<file path="src/rtl/ysyx_22041207_cache_refill.sv">
// Miss/refill and write-through controller sitting between the core load/store
// port, the 2-way data cache and the memory bus.
module ysyx_22041207_cache_refill #(
    parameter logic [63:0] UNCACHED_BASE = 64'h0000_0000_a000_0000
) (
    input  logic        clk,
    input  logic        rst,
    input  logic        req_valid,
    output logic        req_ready,
    input  logic        req_write,
    input  logic [63:0] req_addr,
    input  logic [63:0] req_wdata,
    input  logic [7:0]  req_wmask,
    output logic        resp_valid,
    output logic [63:0] resp_rdata,
    output logic [63:0] cache_raddr,
    input  logic        cache_hit,
    input  logic [63:0] cache_rdata,
    output logic        cache_upd_valid,
    output logic [63:0] cache_upd_addr,
    output logic [63:0] cache_upd_data,
    output logic        cache_wupd_valid,
    output logic [63:0] cache_wupd_addr,
    output logic [63:0] cache_wupd_data,
    output logic [7:0]  cache_wupd_mask,
    output logic        mem_req_valid,
    input  logic        mem_req_ready,
    output logic        mem_req_write,
    output logic [63:0] mem_req_addr,
    output logic [63:0] mem_req_wdata,
    output logic [7:0]  mem_req_wmask,
    input  logic        mem_resp_valid,
    input  logic [63:0] mem_resp_rdata,
    output logic [31:0] hit_count,
    output logic [31:0] miss_count
);
    typedef enum logic [2:0] {
        IDLE, RD_REQ, RD_WAIT, RD_DONE, WR_REQ, WR_WAIT
    } state_t;

    state_t      state, state_nxt;
    logic        accept, req_cached, load_hit;
    logic [63:0] addr_q, wdata_q, rdata_q;
    logic [7:0]  wmask_q;
    logic        cached_q, wr_first_q;

    function automatic logic [63:0] align8(input logic [63:0] a);
        return {a[63:3], 3'b000};
    endfunction

    assign accept     = req_valid && req_ready;
    assign req_cached = (req_addr < UNCACHED_BASE);
    assign load_hit   = !req_write && req_cached && cache_hit;

    assign cache_raddr     = req_addr;
    assign mem_req_addr    = align8(addr_q);
    assign mem_req_wdata   = wdata_q;
    assign mem_req_wmask   = wmask_q;
    assign cache_upd_addr  = align8(addr_q);
    assign cache_upd_data  = rdata_q;
    assign cache_wupd_addr = addr_q;
    assign cache_wupd_data = wdata_q;
    assign cache_wupd_mask = wmask_q;

    always_ff @(posedge clk or posedge rst) begin
        if (rst) state <= IDLE;
        else     state <= state_nxt;
    end

    always_comb begin
        state_nxt = state;
        case (state)
            IDLE: begin
                if (accept) begin
                    if (req_write)      state_nxt = WR_REQ;
                    else if (!load_hit) state_nxt = RD_REQ;
                end
            end
            RD_REQ:  if (mem_req_ready)  state_nxt = RD_WAIT;
            RD_WAIT: if (mem_resp_valid) state_nxt = RD_DONE;
            RD_DONE: state_nxt = IDLE;
            WR_REQ:  if (mem_req_ready)  state_nxt = WR_WAIT;
            WR_WAIT: if (mem_resp_valid) state_nxt = IDLE;
            default: state_nxt = IDLE;
        endcase
    end

    // Handshake strobes are pure decodes of the state, so an async reset
    // clears them in the same instant it forces IDLE.
    always_comb begin
        req_ready        = 1'b0;
        mem_req_valid    = 1'b0;
        mem_req_write    = 1'b0;
        cache_upd_valid  = 1'b0;
        cache_wupd_valid = 1'b0;
        case (state)
            IDLE:    req_ready = !rst;
            RD_REQ:  mem_req_valid = 1'b1;
            RD_DONE: cache_upd_valid = cached_q;
            WR_REQ: begin
                mem_req_valid    = 1'b1;
                mem_req_write    = 1'b1;
                cache_wupd_valid = wr_first_q;
            end
            default: ;
        endcase
    end

    always_ff @(posedge clk or posedge rst) begin
        if (rst) begin
            addr_q     <= '0;
            wdata_q    <= '0;
            wmask_q    <= '0;
            rdata_q    <= '0;
            cached_q   <= 1'b0;
            wr_first_q <= 1'b0;
            resp_valid <= 1'b0;
            resp_rdata <= '0;
            hit_count  <= '0;
            miss_count <= '0;
        end else begin
            resp_valid <= 1'b0;
            if (state == WR_REQ) wr_first_q <= 1'b0;
            if (accept) begin
                addr_q     <= req_addr;
                wdata_q    <= req_wdata;
                wmask_q    <= req_wmask;
                cached_q   <= req_cached;
                wr_first_q <= req_write && req_cached;
                if (load_hit) begin
                    resp_valid <= 1'b1;
                    resp_rdata <= cache_rdata;
                    hit_count  <= hit_count + 32'd1;
                end else if (!req_write && req_cached) begin
                    miss_count <= miss_count + 32'd1;
                end
            end
            // Responses only count while a transaction is waiting for them.
            if (state == RD_WAIT && mem_resp_valid) begin
                rdata_q    <= mem_resp_rdata;
                resp_valid <= 1'b1;
                resp_rdata <= mem_resp_rdata;
            end
            if (state == WR_WAIT && mem_resp_valid) begin
                resp_valid <= 1'b1;
                resp_rdata <= '0;
            end
        end
    end
endmodule

</file>
<file path="config.mk">
export PLATFORM = ihp-sg13g2
export DESIGN_NAME = ysyx_22041207_cache_refill
export DESIGN_NICKNAME = d
export VERILOG_FILES = /design/src/rtl/ysyx_22041207_cache_refill.sv
export SDC_FILE = /design/constraint.sdc
export NUM_CORES = 1
export LEC_CHECK = 0
export ABC_AREA = 1
export BUFFER_PORTS_ARGS = -buffer_cell sg13g2_buf_2
export CAP_MARGIN = 5
export CORE_MARGIN = 35
export CORE_UTILIZATION = 35
export DETAILED_ROUTE_END_ITERATION = 7
export SLEW_MARGIN = 20
export SYNTH_ARGS = -nofsm -noshare
export SYNTH_HDL_FRONTEND = slang
export SYNTH_SLANG_ARGS = --single-unit
</file>
<file path="constraint.sdc">
create_clock -name clk -period 8.2 [get_ports clk]
set_input_delay 1.64 -clock clk [delete_from_list [all_inputs] [get_ports clk]]
set_output_delay 1.64 -clock clk [all_outputs]
set_load 0.03 [all_outputs]
</file>
* Word-level counts from Yosys, hierarchy flattened
Cells that the tools add are included.
** Word-level totals
- Flip-flop bits (word level) :: 334
- Bits of input ports :: 271
- Output and inout port bits :: 598
- Word-level logic and storage cells :: 66
** Cells by class
- $add $sub $neg :: 2
- $lt $le $gt $ge :: 1
- Equal/unequal tests :: 11
- Multiplexer cells :: 23
- Bitwise operators :: 1
- Reduce and logical (&&, ||, !) cells :: 17
** Operators with widths (number)
- $mux 64 :: 4
- $add 32x1->32 const B :: 2
- $lt 64x32->1 const B :: 1
- $mux 3 :: 7
- $pmux 3 s5 :: 1
- $mux 1 :: 11
- $ne 2x2->1 const B :: 5
- $eq 3x2->1 const B :: 2
- $eq 3x3->1 const B :: 2
- $logic_and 1x1->1 :: 6
- $reduce_and 6->1 :: 1
- $reduce_bool 3->1 :: 2
- $reduce_and 2->1 :: 2
- $eq 3x1->1 const B :: 1
- $logic_not 3->1 :: 1
- $ne 3x3->1 const B :: 1
- $reduce_and 3->1 :: 1
- $logic_not 1->1 :: 2
- $reduce_bool 2->1 :: 1
- $reduce_or 2->1 :: 1
- $not 1->1 :: 1

* Depth between registers and ports, before layout
Gate-level depths: netlist (run 1).
- Word-level depth :: 7
- Gate-level depth with buffers :: 17
- Depth with buffers taken out :: 17

* Worst setup path before layout (run 1)
No wires, ideal clock.
- Kind :: input to output
- Start :: input rst
- End :: output req_ready
- Data arrival time :: 1.853 ns
- Required time :: 6.560 ns
- Path slack :: 4.707 ns
- Cell stages on the path :: 1
- Path buffers :: 0
- Path through :: nor3_2
** On the way
- Word-level cells in the longest chain between the ends :: 2
** RTL lines
- start, declared :: line 7 : input logic rst,
- $logic_not 1->1 (no line)
- $mux 1 :: line 96 : case (state)
- end, declared :: line 9 : output logic req_ready,
Every way passes these cells.

* Final worst setup path (run 1)
Same ends and word-level chain as after synthesis.

==> qor.log, run 1 <==
INFO  synth          avgSynthCellArea=19.8squm
INFO  synth          synth_xor_area_share=2.93%
INFO  finish         drive_gt1_share=44.9%
INFO  timing         final-setup-viol-count=0
INFO  synth          yosys_warnings=1
INFO  floorplan      rows=72
INFO  finish         fin_nets=2,352
INFO  clocking       ctsHtreeMaxLevel=3
INFO  timing         clock-skew-final=0.00741ns
INFO  timing         post-route-period-util=44.1%
INFO  finish         sequential_cell_area=16,400squm
INFO  critical_path  crit_arrival=1.98ns
INFO  critical_path  critical_path.startpoint_type=input port
INFO  critical_path  worstRegToRegCells=12
INFO  power_and_ir_drop ir_drop=3.22mV
INFO  placed_design  hpwl_after_dpl=95,100um
INFO  clocking       postCtsSetupBuffers=0
INFO  timing         max_clock_freq=276MHz
INFO  clocking       clock_tree.root_cell=sg13g2_buf_8
INFO  placed_design  gp_routability_congestion=0.712
INFO  clocking       clkTransAtPathRegs=0.03ns
INFO  clocking       cts_hold_buffers=0
INFO  synth          synth.mux.area_fraction=13.0%
INFO  finish         n_antenna_cell=0
INFO  synth          synth_simple_gate_area_share=7.41%
INFO  critical_path  crit_path_max_fanout=2
INFO  detailed_routing drt-vias-per-instance=5.96
INFO  detailed_routing vias=12,400
INFO  synth          synthCells=1,352
INFO  critical_path  most_repeated_library_cell_on_the_critical_path=sg13g2_buf_2
INFO  detailed_routing drt-initial-drc-count=668
INFO  timing         finalSetupTns=0ns
INFO  synth          synthesis.area=26,800squm
INFO  floorplan      chipWidth=347um
INFO  global_routing grt_util_metal4=0.348%
INFO  finish         multi_input_comb_area=7750squm
INFO  worst_hold_path holdPathStages=1
INFO  run            max-cap-violations=0
INFO  floorplan      initial_utilization=35.6%
INFO  critical_path  crit-reg2reg-launch=state[1]$_DFFE_PP0P_
INFO  critical_path  crit_family=buffers and inverters
INFO  clocking       cts-root-to-sink-buffers=3
INFO  clocking       numClockSinks=334
INFO  timing         finalCriticalPeriod=3.62ns
INFO  critical_path  required=6.56ns
INFO  critical_path  critical_path.endpoint_type=output port
INFO  power_and_ir_drop power.density=217nW/um^2
INFO  power_and_ir_drop p_leak=2.76uW
INFO  global_routing grt_first_pass_wirelength=139,000um
INFO  clocking       worst_skew_pair.late_latency=0.34ns
INFO  timing         worstMarginPinSlew=0.503ns
INFO  synth          synth_comb_area_leader=multiplexers
INFO  worst_hold_path holdCritStartpoint=miss_count[27]$_DFFE_PP0P_
INFO  timing         final-hold-violation-count=0
INFO  critical_path  timing.critical_path.slowest_stage_cell=sg13g2_buf_2
INFO  detailed_routing detail_route.wirelength=107,000um
INFO  floorplan      fp.dieArea=120,000squm
INFO  global_routing total_global_route_track_usage=11.1%
INFO  global_routing congestion_overflow_gr=0
INFO  timing         slew_headroom=79.9%
INFO  floorplan      die_h=347um
INFO  global_routing grt_pass1_vias=13,200
INFO  detailed_routing wl_per_cell=51.4um
INFO  global_routing busiest_layer=Metal2
INFO  timing         fin_worst_hold_slack=0.287ns
INFO  timing         rsz_0062_raised_after_global_routing=no
INFO  critical_path  critical_path_cell_by_cell=buf_2, nor3_2, buf_2
INFO  synth          synth_cell_type_count=29
INFO  finish         final_util=47.4%
INFO  clocking       tritoncts=built
INFO  floorplan      core=75,200squm
INFO  critical_path  critical_path_class=in2out
INFO  finish         fillerInstances=4,262
INFO  timing         final_max_slew_viol_count=0
INFO  global_routing antenna_found_initial=0
INFO  synth          ys_seq_elements=334
INFO  floorplan      tap_cells=0
INFO  synth          fraction_of_the_mapped_netlist_area_in_compound_gates=5.58%
INFO  synth          synth-seq-area-share=61.1%
INFO  placed_design  portbufs=862
INFO  clocking       tritoncts.num_buffers=51
INFO  worst_hold_path hp-class=reg2reg
INFO  outcome        run_status=finished, final reports clean
INFO  global_routing grt_max_degree=9
INFO  clocking       cts_resized=0
INFO  critical_path  cp.buffers_inverters=2
INFO  detailed_routing detailedRoute.firstPassIterationCount=4
INFO  timing         fanout_violations=0
INFO  detailed_routing detail_route.drc_violations=0
INFO  worst_hold_path min_delay_worst_endpoint=miss_count[27]$_DFFE_PP0P_
INFO  finish         area_growth=33.1%
INFO  critical_path  critical_r2r_capture=resp_rdata[21]$_DFFE_PP0P_
INFO  critical_path  cp_slowest_stage_delay=0.15ns
INFO  floorplan      ios=869
INFO  power_and_ir_drop design_power_total=7720uW
INFO  detailed_routing drt.antenna.violating_nets=0
INFO  global_routing global_route_track_usage_on_metal2=24.3%
INFO  critical_path  regToRegSetupSlack=5.79ns
INFO  global_routing globalRoutemetal3Util=20.1%
INFO  synth          leading_register_cell_type_out_of_synthesis=sg13g2_dfrbpq_1
## synth_stat cells (2+ instances only)
| master | count | share of area, % |
|---|---|---|
| sg13g2_dfrbpq_1 | 334 | 61 |
| sg13g2_nor3_1 | 8 | 0.27 |
| sg13g2_o21ai_1 | 14 | 0.47 |
| sg13g2_a22oi_1 | 65 | 2.6 |
| sg13g2_buf_1 | 319 | 8.6 |
| sg13g2_xnor2_1 | 42 | 2.3 |
| sg13g2_nand4_1 | 7 | 0.28 |
| sg13g2_nand2_1 | 57 | 1.5 |
| sg13g2_nor3_2 | 7 | 0.43 |
| sg13g2_nor2_1 | 110 | 3.0 |
| sg13g2_nand3_1 | 23 | 0.78 |
| sg13g2_mux2_1 | 192 | 13 |
| sg13g2_and3_1 | 3 | 0.14 |
| sg13g2_a21oi_1 | 70 | 2.4 |
| sg13g2_nand2_2 | 4 | 0.16 |
| sg13g2_inv_1 | 57 | 1.2 |
| sg13g2_nor2b_1 | 11 | 0.37 |
| sg13g2_xor2_1 | 12 | 0.65 |
| sg13g2_nor4_1 | 3 | 0.12 |
| sg13g2_and2_1 | 2 | 0.068 |
| sg13g2_nor2_2 | 4 | 0.16 |
## per-stage QoR
stage          cells  setup slack, ns  area (sq um)
2_1_floorplan   1357            0.725         26800
3_3_place_gp    2028             4.38         33200
3_5_place_dp    2028             4.22         33200
4_1_cts         2086             4.58         35600
5_1_grt         2086             4.36         35600
6_report        2086             4.58         35600
## layout make-up
type	count	share of cell area (%)
inverters	58	0.891
tie cells	6	0.122
flip-flops and latches	334	45.9
clock inverters	1	0.0204
clock buffers	57	6.71
multi-input cells	638	21.7
repair buffers	992	24.6
## per-layer routing
layer	vias to the layer above	wire, um	part of all wire [%]
Metal1	5995	-	-
Metal3	238	53700	50
Metal2	6200	50900	48
Metal5	-	181	0.17
Metal4	7	2440	2.3
## power by group
group	switching, uW	internal [uW]
Sequential	368	3080
Clock	489	927
Combinational	1900	953
## layout by cell type, fill, tap and decap left out, types with 7 or more instances in the layout
cell type and count:
sg13g2_a21oi_1 70, sg13g2_a22oi_1 65, sg13g2_buf_1 130, sg13g2_buf_16 48, sg13g2_buf_2 862, sg13g2_buf_8 9, sg13g2_dfrbpq_1 334, sg13g2_inv_1 57
sg13g2_mux2_1 192, sg13g2_nand2_1 57, sg13g2_nand3_1 23, sg13g2_nand4_1 7, sg13g2_nor2_1 110, sg13g2_nor2b_1 11, sg13g2_nor3_1 8, sg13g2_nor3_2 7
sg13g2_o21ai_1 14, sg13g2_xnor2_1 42, sg13g2_xor2_1 12
## kinds of logic (layout without fill, tap and decap cells)
| logic type | Yosys count | count (layout) |
|---|---|---|
| buf+inv | 379 | 1108 |
| simple gates | 241 | 241 |
| other cells | 1 | 6 |
| compound gates | 151 | 151 |
| mux | 192 | 192 |
| flops | 334 | 334 |
| xor+xnor | 54 | 54 |
## sequential cells by signal, summed over array words and instances, names as in the netlist
name             cells
cached_q             1
cache_wupd_mask      8
miss_count          32
state                3
resp_rdata          64
cache_upd_data      64
resp_valid           1
wr_first_q           1
cache_wupd_data     64
cache_wupd_addr     64
hit_count           32
## worst max-delay path by stage
stage                       from                            end  slack, ns  cells after the start
finish                       rst                      req_ready       4.58                      3
global placement    req_addr[39]     resp_rdata[11]$_DFFE_PP0P_       4.38                     17
floorplan                    rst  cache_upd_data[0]$_DFFE_PP0P_       0.73                      1
detailed placement  req_addr[39]      resp_rdata[5]$_DFFE_PP0P_       4.22                     17
global route        req_addr[39]      resp_rdata[5]$_DFFE_PP0P_       4.36                     17
CTS                          rst                      req_ready       4.58                      3
(Power assumes the default switching activity.)
==> inputs of run 2 (changes only) <==
==> constraint.sdc (replaced) <==
create_clock -name clk -period 3.4 [get_ports clk]
set_input_delay 0.68 -clock clk [delete_from_list [all_inputs] [get_ports clk]]
set_output_delay 0.68 -clock clk [all_outputs]
set_load 0.03 [all_outputs]
==> qor.log, run 2 (synthesized netlist as in run 1, its figures left out) <==
INFO  clocking       cts_hold_buffers=0 [unchanged]
INFO  global_routing grt_pass1_vias=13,200 [+0.55%]
INFO  placed_design  dpl_worst_slack=0.282ns [-3.94 ns]
INFO  finish         fillerInstances=4,254 [-0.19%]
INFO  floorplan      chipWidth=347um [unchanged]
INFO  detailed_routing detail_route.wirelength=104,000um [-3.1%]
INFO  timing         post-route-period-util=77.0%
INFO  timing         fanout_violations=0 [unchanged]
INFO  timing         slew_headroom=76.5% [-3.4 points]
INFO  detailed_routing detail_route.drc_violations=0 [unchanged]
INFO  clocking       numClockSinks=334 [unchanged]
INFO  power_and_ir_drop reg_power_share=44.6% [about the same]
INFO  floorplan      fp.dieArea=120,000squm [unchanged]
INFO  finish         final_cell_mix=sg13g2_buf_2, sg13g2_dfrbpq_1, sg13g2_mux2_1
INFO  timing         final-hold-violation-count=0 [unchanged]
INFO  clocking       clock_tree.root_cell=sg13g2_buf_8
INFO  global_routing antenna_found_initial=0 [unchanged]
INFO  timing         fin_worst_hold_slack=0.288ns [+0.00141 ns]
INFO  worst_hold_path holdPathStages=1 [unchanged]
INFO  power_and_ir_drop p_comb_share=37.0% [about the same]
INFO  finish         area_growth=33.7%
INFO  power_and_ir_drop power.switching=6580uW [+140%]
INFO  detailed_routing drt.antenna.violating_nets=0 [unchanged]
INFO  power_and_ir_drop p_leak=2.75uW [-0.34%]
INFO  placed_design  gp_routability_congestion=0.698 [-2.0%]
INFO  clocking       worst_skew_pair.late_latency=0.34ns [about the same]
INFO  worst_hold_path holdCritStartpoint=hit_count[13]$_DFFE_PP0P_
INFO  placed_design  portbufs=862 [unchanged]
INFO  critical_path  critical_path_class=in2reg
INFO  worst_hold_path hp-class=reg2reg
INFO  critical_path  critical_path.startpoint_type=input port
INFO  timing         final_critical_path_setup_slack=0.783ns [-3.80 ns]
INFO  floorplan      core=75,200squm [unchanged]
INFO  critical_path  crit-reg2reg-launch=state[0]$_DFFE_PP0P_
INFO  floorplan      initial_utilization=35.6% [unchanged]
INFO  critical_path  cp.buffers_inverters=7 [+5]
INFO  critical_path  crit_family=simple AND/OR/NAND/NOR gates
INFO  floorplan      ios=869 [unchanged]
INFO  clocking       tritoncts=built
INFO  critical_path  critical_path.endpoint_type=flop
INFO  timing         rsz_0062_raised_after_global_routing=no
INFO  placed_design  post-place-cells=2,044 [+0.79%]
INFO  critical_path  cp_slowest_stage_delay=0.26ns [+0.11 ns]
INFO  timing         max_clock_freq=382MHz
INFO  global_routing total_global_route_track_usage=10.8% [-0.36 points]
INFO  power_and_ir_drop power.clock.fraction=18.4% [about the same]
INFO  clocking       cts_resized=0 [unchanged]
INFO  finish         fin_nets=2,368 [+0.68%]
INFO  global_routing grt_max_degree=9 [unchanged]
INFO  critical_path  crit_path_start=req_addr[32]
INFO  floorplan      die_h=347um [unchanged]
INFO  timing         worstMarginPinSlew=0.590ns [+0.0862 ns]
INFO  power_and_ir_drop switching_share=35.4% [-0.31 points]
INFO  critical_path  most_repeated_library_cell_on_the_critical_path=sg13g2_nor2_1
INFO  floorplan      rows=72 [unchanged]
INFO  detailed_routing drt-vias-per-instance=5.84 [-2.0%]
INFO  critical_path  required=3.62ns [-2.94 ns]
INFO  finish         postLayoutCellArea=35,800squm [+0.45%]
INFO  critical_path  critical_path_cell_by_cell=buf_2, nor2_1, inv_1, nor2_1, nand2_1, nor2_1, nand4_1, nor2_1, inv_1, nand2_1, buf_2, buf_2, buf_1, buf_1, a21oi_1
INFO  placed_design  placed_cell_area=33,400squm [+0.48%]
INFO  detailed_routing wl_per_cell=49.4um [-3.8%]
INFO  power_and_ir_drop power.density=518nW/um^2 [+140%]
INFO  clocking       tritoncts.num_buffers=51 [unchanged]
INFO  timing         final_max_slew_viol_count=0 [unchanged]
INFO  global_routing grt_first_pass_wirelength=136,000um [-2.2%]
INFO  detailed_routing vias=12,300 [-1.2%]
INFO  clocking       cts-root-to-sink-buffers=3 [unchanged]
INFO  detailed_routing drt-initial-drc-count=599 [-10%]
INFO  critical_path  timing.critical_path.slowest_stage_cell=sg13g2_nand2_1
INFO  finish         n_antenna_cell=0 [unchanged]
INFO  timing         final-setup-viol-count=0 [unchanged]
INFO  timing         finalCriticalPeriod=2.62ns
INFO  global_routing congestion_overflow_gr=0 [unchanged]
INFO  run            max-cap-violations=0 [unchanged]
INFO  floorplan      tap_cells=0 [unchanged]
INFO  finish         fin_cells=2,102 [+0.77%]
INFO  placed_design  hpwl_after_dpl=90,800um [-4.5%]
INFO  clocking       ctsHtreeMaxLevel=3 [unchanged]
INFO  detailed_routing detailedRoute.firstPassIterationCount=4 [unchanged]
INFO  critical_path  cp_num_cells=15 [+12]
INFO  critical_path  worstRegToRegCells=13 [+1]
INFO  finish         mostFrequentLayoutCell=sg13g2_buf_2
INFO  finish         drive_gt1_share=45.1% [+0.18 points]
INFO  clocking       clkTransAtPathRegs=0.03ns [about the same]
INFO  timing         clock-skew-final=0.00722ns [-0.000198 ns]
INFO  timing         finalSetupTns=0ns [unchanged]
INFO  power_and_ir_drop ir_drop=8.77mV [+170%]
INFO  critical_path  crit_arrival=2.83ns [+0.85 ns]
INFO  outcome        run_status=finished, final reports clean
INFO  power_and_ir_drop internal-power=12,000uW [+140%]
INFO  clocking       postCtsSetupBuffers=0 [unchanged]
INFO  critical_path  crit_path_max_fanout=8 [+6]
run 2: final cells by class:
type                            instances  area [sq um]  area share (%)
Sequential cell                       334         16400            45.7
Timing Repair Buffer                 1008          8920            24.9
Multi-Input combinational cell        638          7750            21.7
Clock buffer                           57          2390            6.68
Inverter                               58           323           0.902
Tie cell                                6          43.5           0.122
Clock inverter                          1          7.26          0.0203
run 2: power groups by stage:
stage | Sequential (uW) | Combinational [uW] | Clock, uW
6_report | 8270 | 6870 | 3410
5_1_grt | 8390 | 7180 | 3570
4_1_cts | 8270 | 6910 | 3430
3_5_place_dp | 8290 | 6890 | 0
3_3_place_gp | 8260 | 6870 | 0
2_1_floorplan | 9380 | 2830 | 0
run 2: final timing paths:
check / to / slack, ns
min: hit_count[13]$_DFFE_PP0P_ / 0.29
min in group asynchronous: miss_count[10]$_DFFE_PP0P_ / 0.77
max reg2reg: hit_count[31]$_DFFE_PP0P_ / 1.16
max in group asynchronous: cache_wupd_data[43]$_DFFE_PP0P_ / 1.76
max: resp_rdata[0]$_DFFE_PP0P_ / 0.78
min reg2reg: hit_count[13]$_DFFE_PP0P_ / 0.29
run 2: through the flow:
step / power [uW] / utilization, %
after floorplan: 12200 / -
after global placement: 15100 / 44.4
after detailed placement: 15200 / 44.4
after CTS: 18600 / 47.6
after global routing: 19100 / 47.6
final: 18600 / 47.6
run 2: routing by layer:
| layer | wire length (um) | up-vias | global-route usage, % | share of wire (%) |
|---|---|---|---|---|
| Metal2 | 49500 | 6047 | 23.5 | 48 |
| Metal5 | 150 | - | 0.0589 | 0.14 |
| Metal3 | 52000 | 207 | 19.3 | 50 |
| Metal4 | 2330 | 8 | 0.545 | 2.2 |
| Metal1 | - | 6023 | - | - |
==> inputs of run 3 (changes only) <==
==> constraint.sdc (replaced) <==
create_clock -name clk -period 2.6 [get_ports clk]
set_input_delay 0.52 -clock clk [delete_from_list [all_inputs] [get_ports clk]]
set_output_delay 0.52 -clock clk [all_outputs]
set_load 0.03 [all_outputs]
==> qor.log, run 3 (synthesized netlist as in run 1, its figures left out) <==
INFO  worst_hold_path hp-class=reg2reg
INFO  detailed_routing wl_per_cell=49.1um [-0.63%]
INFO  power_and_ir_drop ir_drop=14.1mV [+61%]
INFO  run            max-cap-violations=0 [unchanged]
INFO  critical_path  worstRegToRegCells=10 [-3]
INFO  critical_path  required=2.81ns [-0.81 ns]
INFO  floorplan      tap_cells=0 [unchanged]
INFO  power_and_ir_drop p_leak=2.74uW [-0.29%]
INFO  finish         area_growth=34.3%
INFO  clocking       clock_tree.root_cell=sg13g2_buf_8
INFO  timing         clock-skew-final=0.00830ns [+0.00108 ns]
INFO  global_routing grt_first_pass_wirelength=136,000um [-0.15%]
INFO  floorplan      fp.dieArea=120,000squm [unchanged]
INFO  power_and_ir_drop design_power_total=24,300uW [+31%]
INFO  critical_path  crit-reg2reg-launch=state[0]$_DFFE_PP0P_
INFO  detailed_routing drt-initial-drc-count=666 [+11%]
INFO  timing         final_max_slew_viol_count=0 [unchanged]
INFO  finish         mostFrequentLayoutCell=sg13g2_buf_2
INFO  detailed_routing detailedRoute.firstPassIterationCount=5 [+1]
INFO  finish         fin_nets=2,382 [+0.59%]
INFO  global_routing total_global_route_track_usage=10.8% [about the same]
INFO  critical_path  critical_path_class=in2reg
INFO  critical_path  regToRegSetupSlack=0.57ns [-0.59 ns]
INFO  global_routing grt_pass1_vias=13,200 [-0.58%]
INFO  timing         final-hold-violation-count=0 [unchanged]
INFO  global_routing congestion_overflow_gr=0 [unchanged]
INFO  detailed_routing drt-metal2-wl=50,700um [+2.4%]
INFO  clocking       numClockSinks=334 [unchanged]
INFO  timing         final-setup-viol-count=0 [unchanged]
INFO  critical_path  critical_path.startpoint_type=input port
INFO  floorplan      ios=869 [unchanged]
INFO  critical_path  critical_r2r_capture=cache_wupd_data[51]$_DFFE_PP0P_
INFO  clocking       tritoncts=built
INFO  clocking       cts_hold_buffers=0 [unchanged]
INFO  floorplan      die_h=347um [unchanged]
INFO  finish         sequential_cell_area=16,400squm [unchanged]
INFO  floorplan      chipWidth=347um [unchanged]
INFO  timing         worstMarginPinSlew=0.364ns [-0.225 ns]
INFO  detailed_routing detailroute.wirelength.metal4=1610um [-31%]
INFO  timing         slew_headroom=85.5% [+9.0 points]
INFO  floorplan      core=75,200squm [unchanged]
INFO  clocking       ctsHtreeMaxLevel=3 [unchanged]
INFO  critical_path  crit_arrival=2.42ns [-0.41 ns]
INFO  detailed_routing drt-vias-per-instance=5.85 [about the same]
INFO  timing         fin_worst_hold_slack=0.288ns [-0.000183 ns]
INFO  global_routing grt_max_degree=9 [unchanged]
INFO  clocking       cts_resized=0 [unchanged]
INFO  timing         final_critical_path_setup_slack=0.389ns [-0.394 ns]
INFO  timing         finalCriticalPeriod=2.21ns
INFO  finish         final_cell_mix=sg13g2_buf_2, sg13g2_dfrbpq_1, sg13g2_mux2_1
INFO  placed_design  portbufs=862 [unchanged]
INFO  placed_design  gp_routability_congestion=0.701 [+0.49%]
INFO  power_and_ir_drop power.density=675nW/um^2 [+30%]
INFO  critical_path  critical_path.endpoint_type=flop
INFO  finish         final_util=47.8% [+0.21 points]
INFO  floorplan      initial_utilization=35.6% [unchanged]
INFO  critical_path  crit_path_max_fanout=3 [-5]
INFO  clocking       postCtsSetupBuffers=0 [unchanged]
INFO  worst_hold_path min_delay_worst_endpoint=miss_count[7]$_DFFE_PP0P_
INFO  detailed_routing vias=12,400 [+0.80%]
INFO  worst_hold_path holdPathStages=1 [unchanged]
INFO  finish         fillerInstances=4,240 [-0.33%]
INFO  outcome        run_status=finished, final reports clean
INFO  finish         drive_gt1_share=45.1% [about the same]
INFO  clocking       worst_skew_pair.late_latency=0.33ns [about the same]
INFO  clocking       clkTransAtPathRegs=0.03ns [about the same]
INFO  timing         post-route-period-util=85.0%
INFO  detailed_routing drt.antenna.violating_nets=0 [unchanged]
INFO  timing         rsz_0062_raised_after_global_routing=no
INFO  clocking       cts-root-to-sink-buffers=3 [unchanged]
INFO  timing         fanout_violations=0 [unchanged]
INFO  placed_design  hpwl_after_dpl=91,000um [+0.16%]
INFO  finish         multi_input_comb_area=7750squm [unchanged]
INFO  detailed_routing detail_route.wirelength=104,000um [about the same]
INFO  floorplan      rows=72 [unchanged]
INFO  detailed_routing detail_route.drc_violations=0 [unchanged]
INFO  worst_hold_path holdCritStartpoint=miss_count[7]$_DFFE_PP0P_
INFO  global_routing antenna_found_initial=1 [+1]
INFO  placed_design  dpl_worst_slack=0.0344ns [-0.248 ns]
INFO  timing         finalSetupTns=0ns [unchanged]
INFO  clocking       tritoncts.num_buffers=51 [unchanged]
INFO  detailed_routing wl_metal3=51,700um [-0.48%]
INFO  critical_path  crit_path_start=req_addr[38]
INFO  timing         max_clock_freq=452MHz
[run 3: power breakdown]
part,internal (uW),switching (uW),total (uW)
Sequential,9710,1140,10800
Combinational,3050,5930,8980
Clock,2920,1530,4460
Total,15700,8600,24300
[run 3: through the flow]
step                instances  area (sq um)
finish                   2117         36000
global route             2117         36000
CTS                      2116         35900
detailed placement       2058         33600
global placement         2058         33600
floorplan                1357         26800
[run 3: area by class of cell]
cell class / count / share of cell area [%]
Tie cell: 6 / 0.121
Clock buffer: 57 / 6.65
Clock inverter: 1 / 0.0202
Inverter: 58 / 0.898
Antenna cell: 1 / 0.0151
Multi-Input combinational cell: 638 / 21.6
Timing Repair Buffer: 1022 / 25.2
Sequential cell: 334 / 45.5
[run 3: critical path, cell delays in order]
cell and delay [ns]:
sg13g2_buf_2 0.07, sg13g2_nor2_1 0.13, sg13g2_buf_2 0.11, sg13g2_nand2_1 0.05, sg13g2_inv_1 0.04, sg13g2_nand2_1 0.15
sg13g2_nor2_1 0.12, sg13g2_buf_1 0.10, sg13g2_nand4_1 0.18, sg13g2_nor3_2 0.13, sg13g2_nand3_1 0.13, sg13g2_nor3_2 0.13
sg13g2_nand4_1 0.23, sg13g2_nor3_2 0.18, sg13g2_xor2_1 0.14
[run 3: worst max-delay path by stage]
stage | slack [ns] | to | cells after the start
2_1_floorplan | 0.42 | cache_upd_data[0]$_DFFE_PP0P_ | 1
3_3_place_gp | 0.05 | miss_count[31]$_DFFE_PP0P_ | 18
3_5_place_dp | 0.03 | hit_count[31]$_DFFE_PP0P_ | 16
4_1_cts | 0.43 | hit_count[30]$_DFFE_PP0P_ | 15
5_1_grt | 0.19 | hit_count[31]$_DFFE_PP0P_ | 16
6_report | 0.39 | hit_count[30]$_DFFE_PP0P_ | 15
[run 3: layer usage]
metal   vias to the layer above  global-route usage (%)  part of all wire (%)
Metal1                     6057                       -                     -
Metal2                     6119                    23.9                    49
Metal3                      205                    19.2                    50
Metal4                        2                   0.241                   1.5
Metal5                        -                  0.0308                 0.031
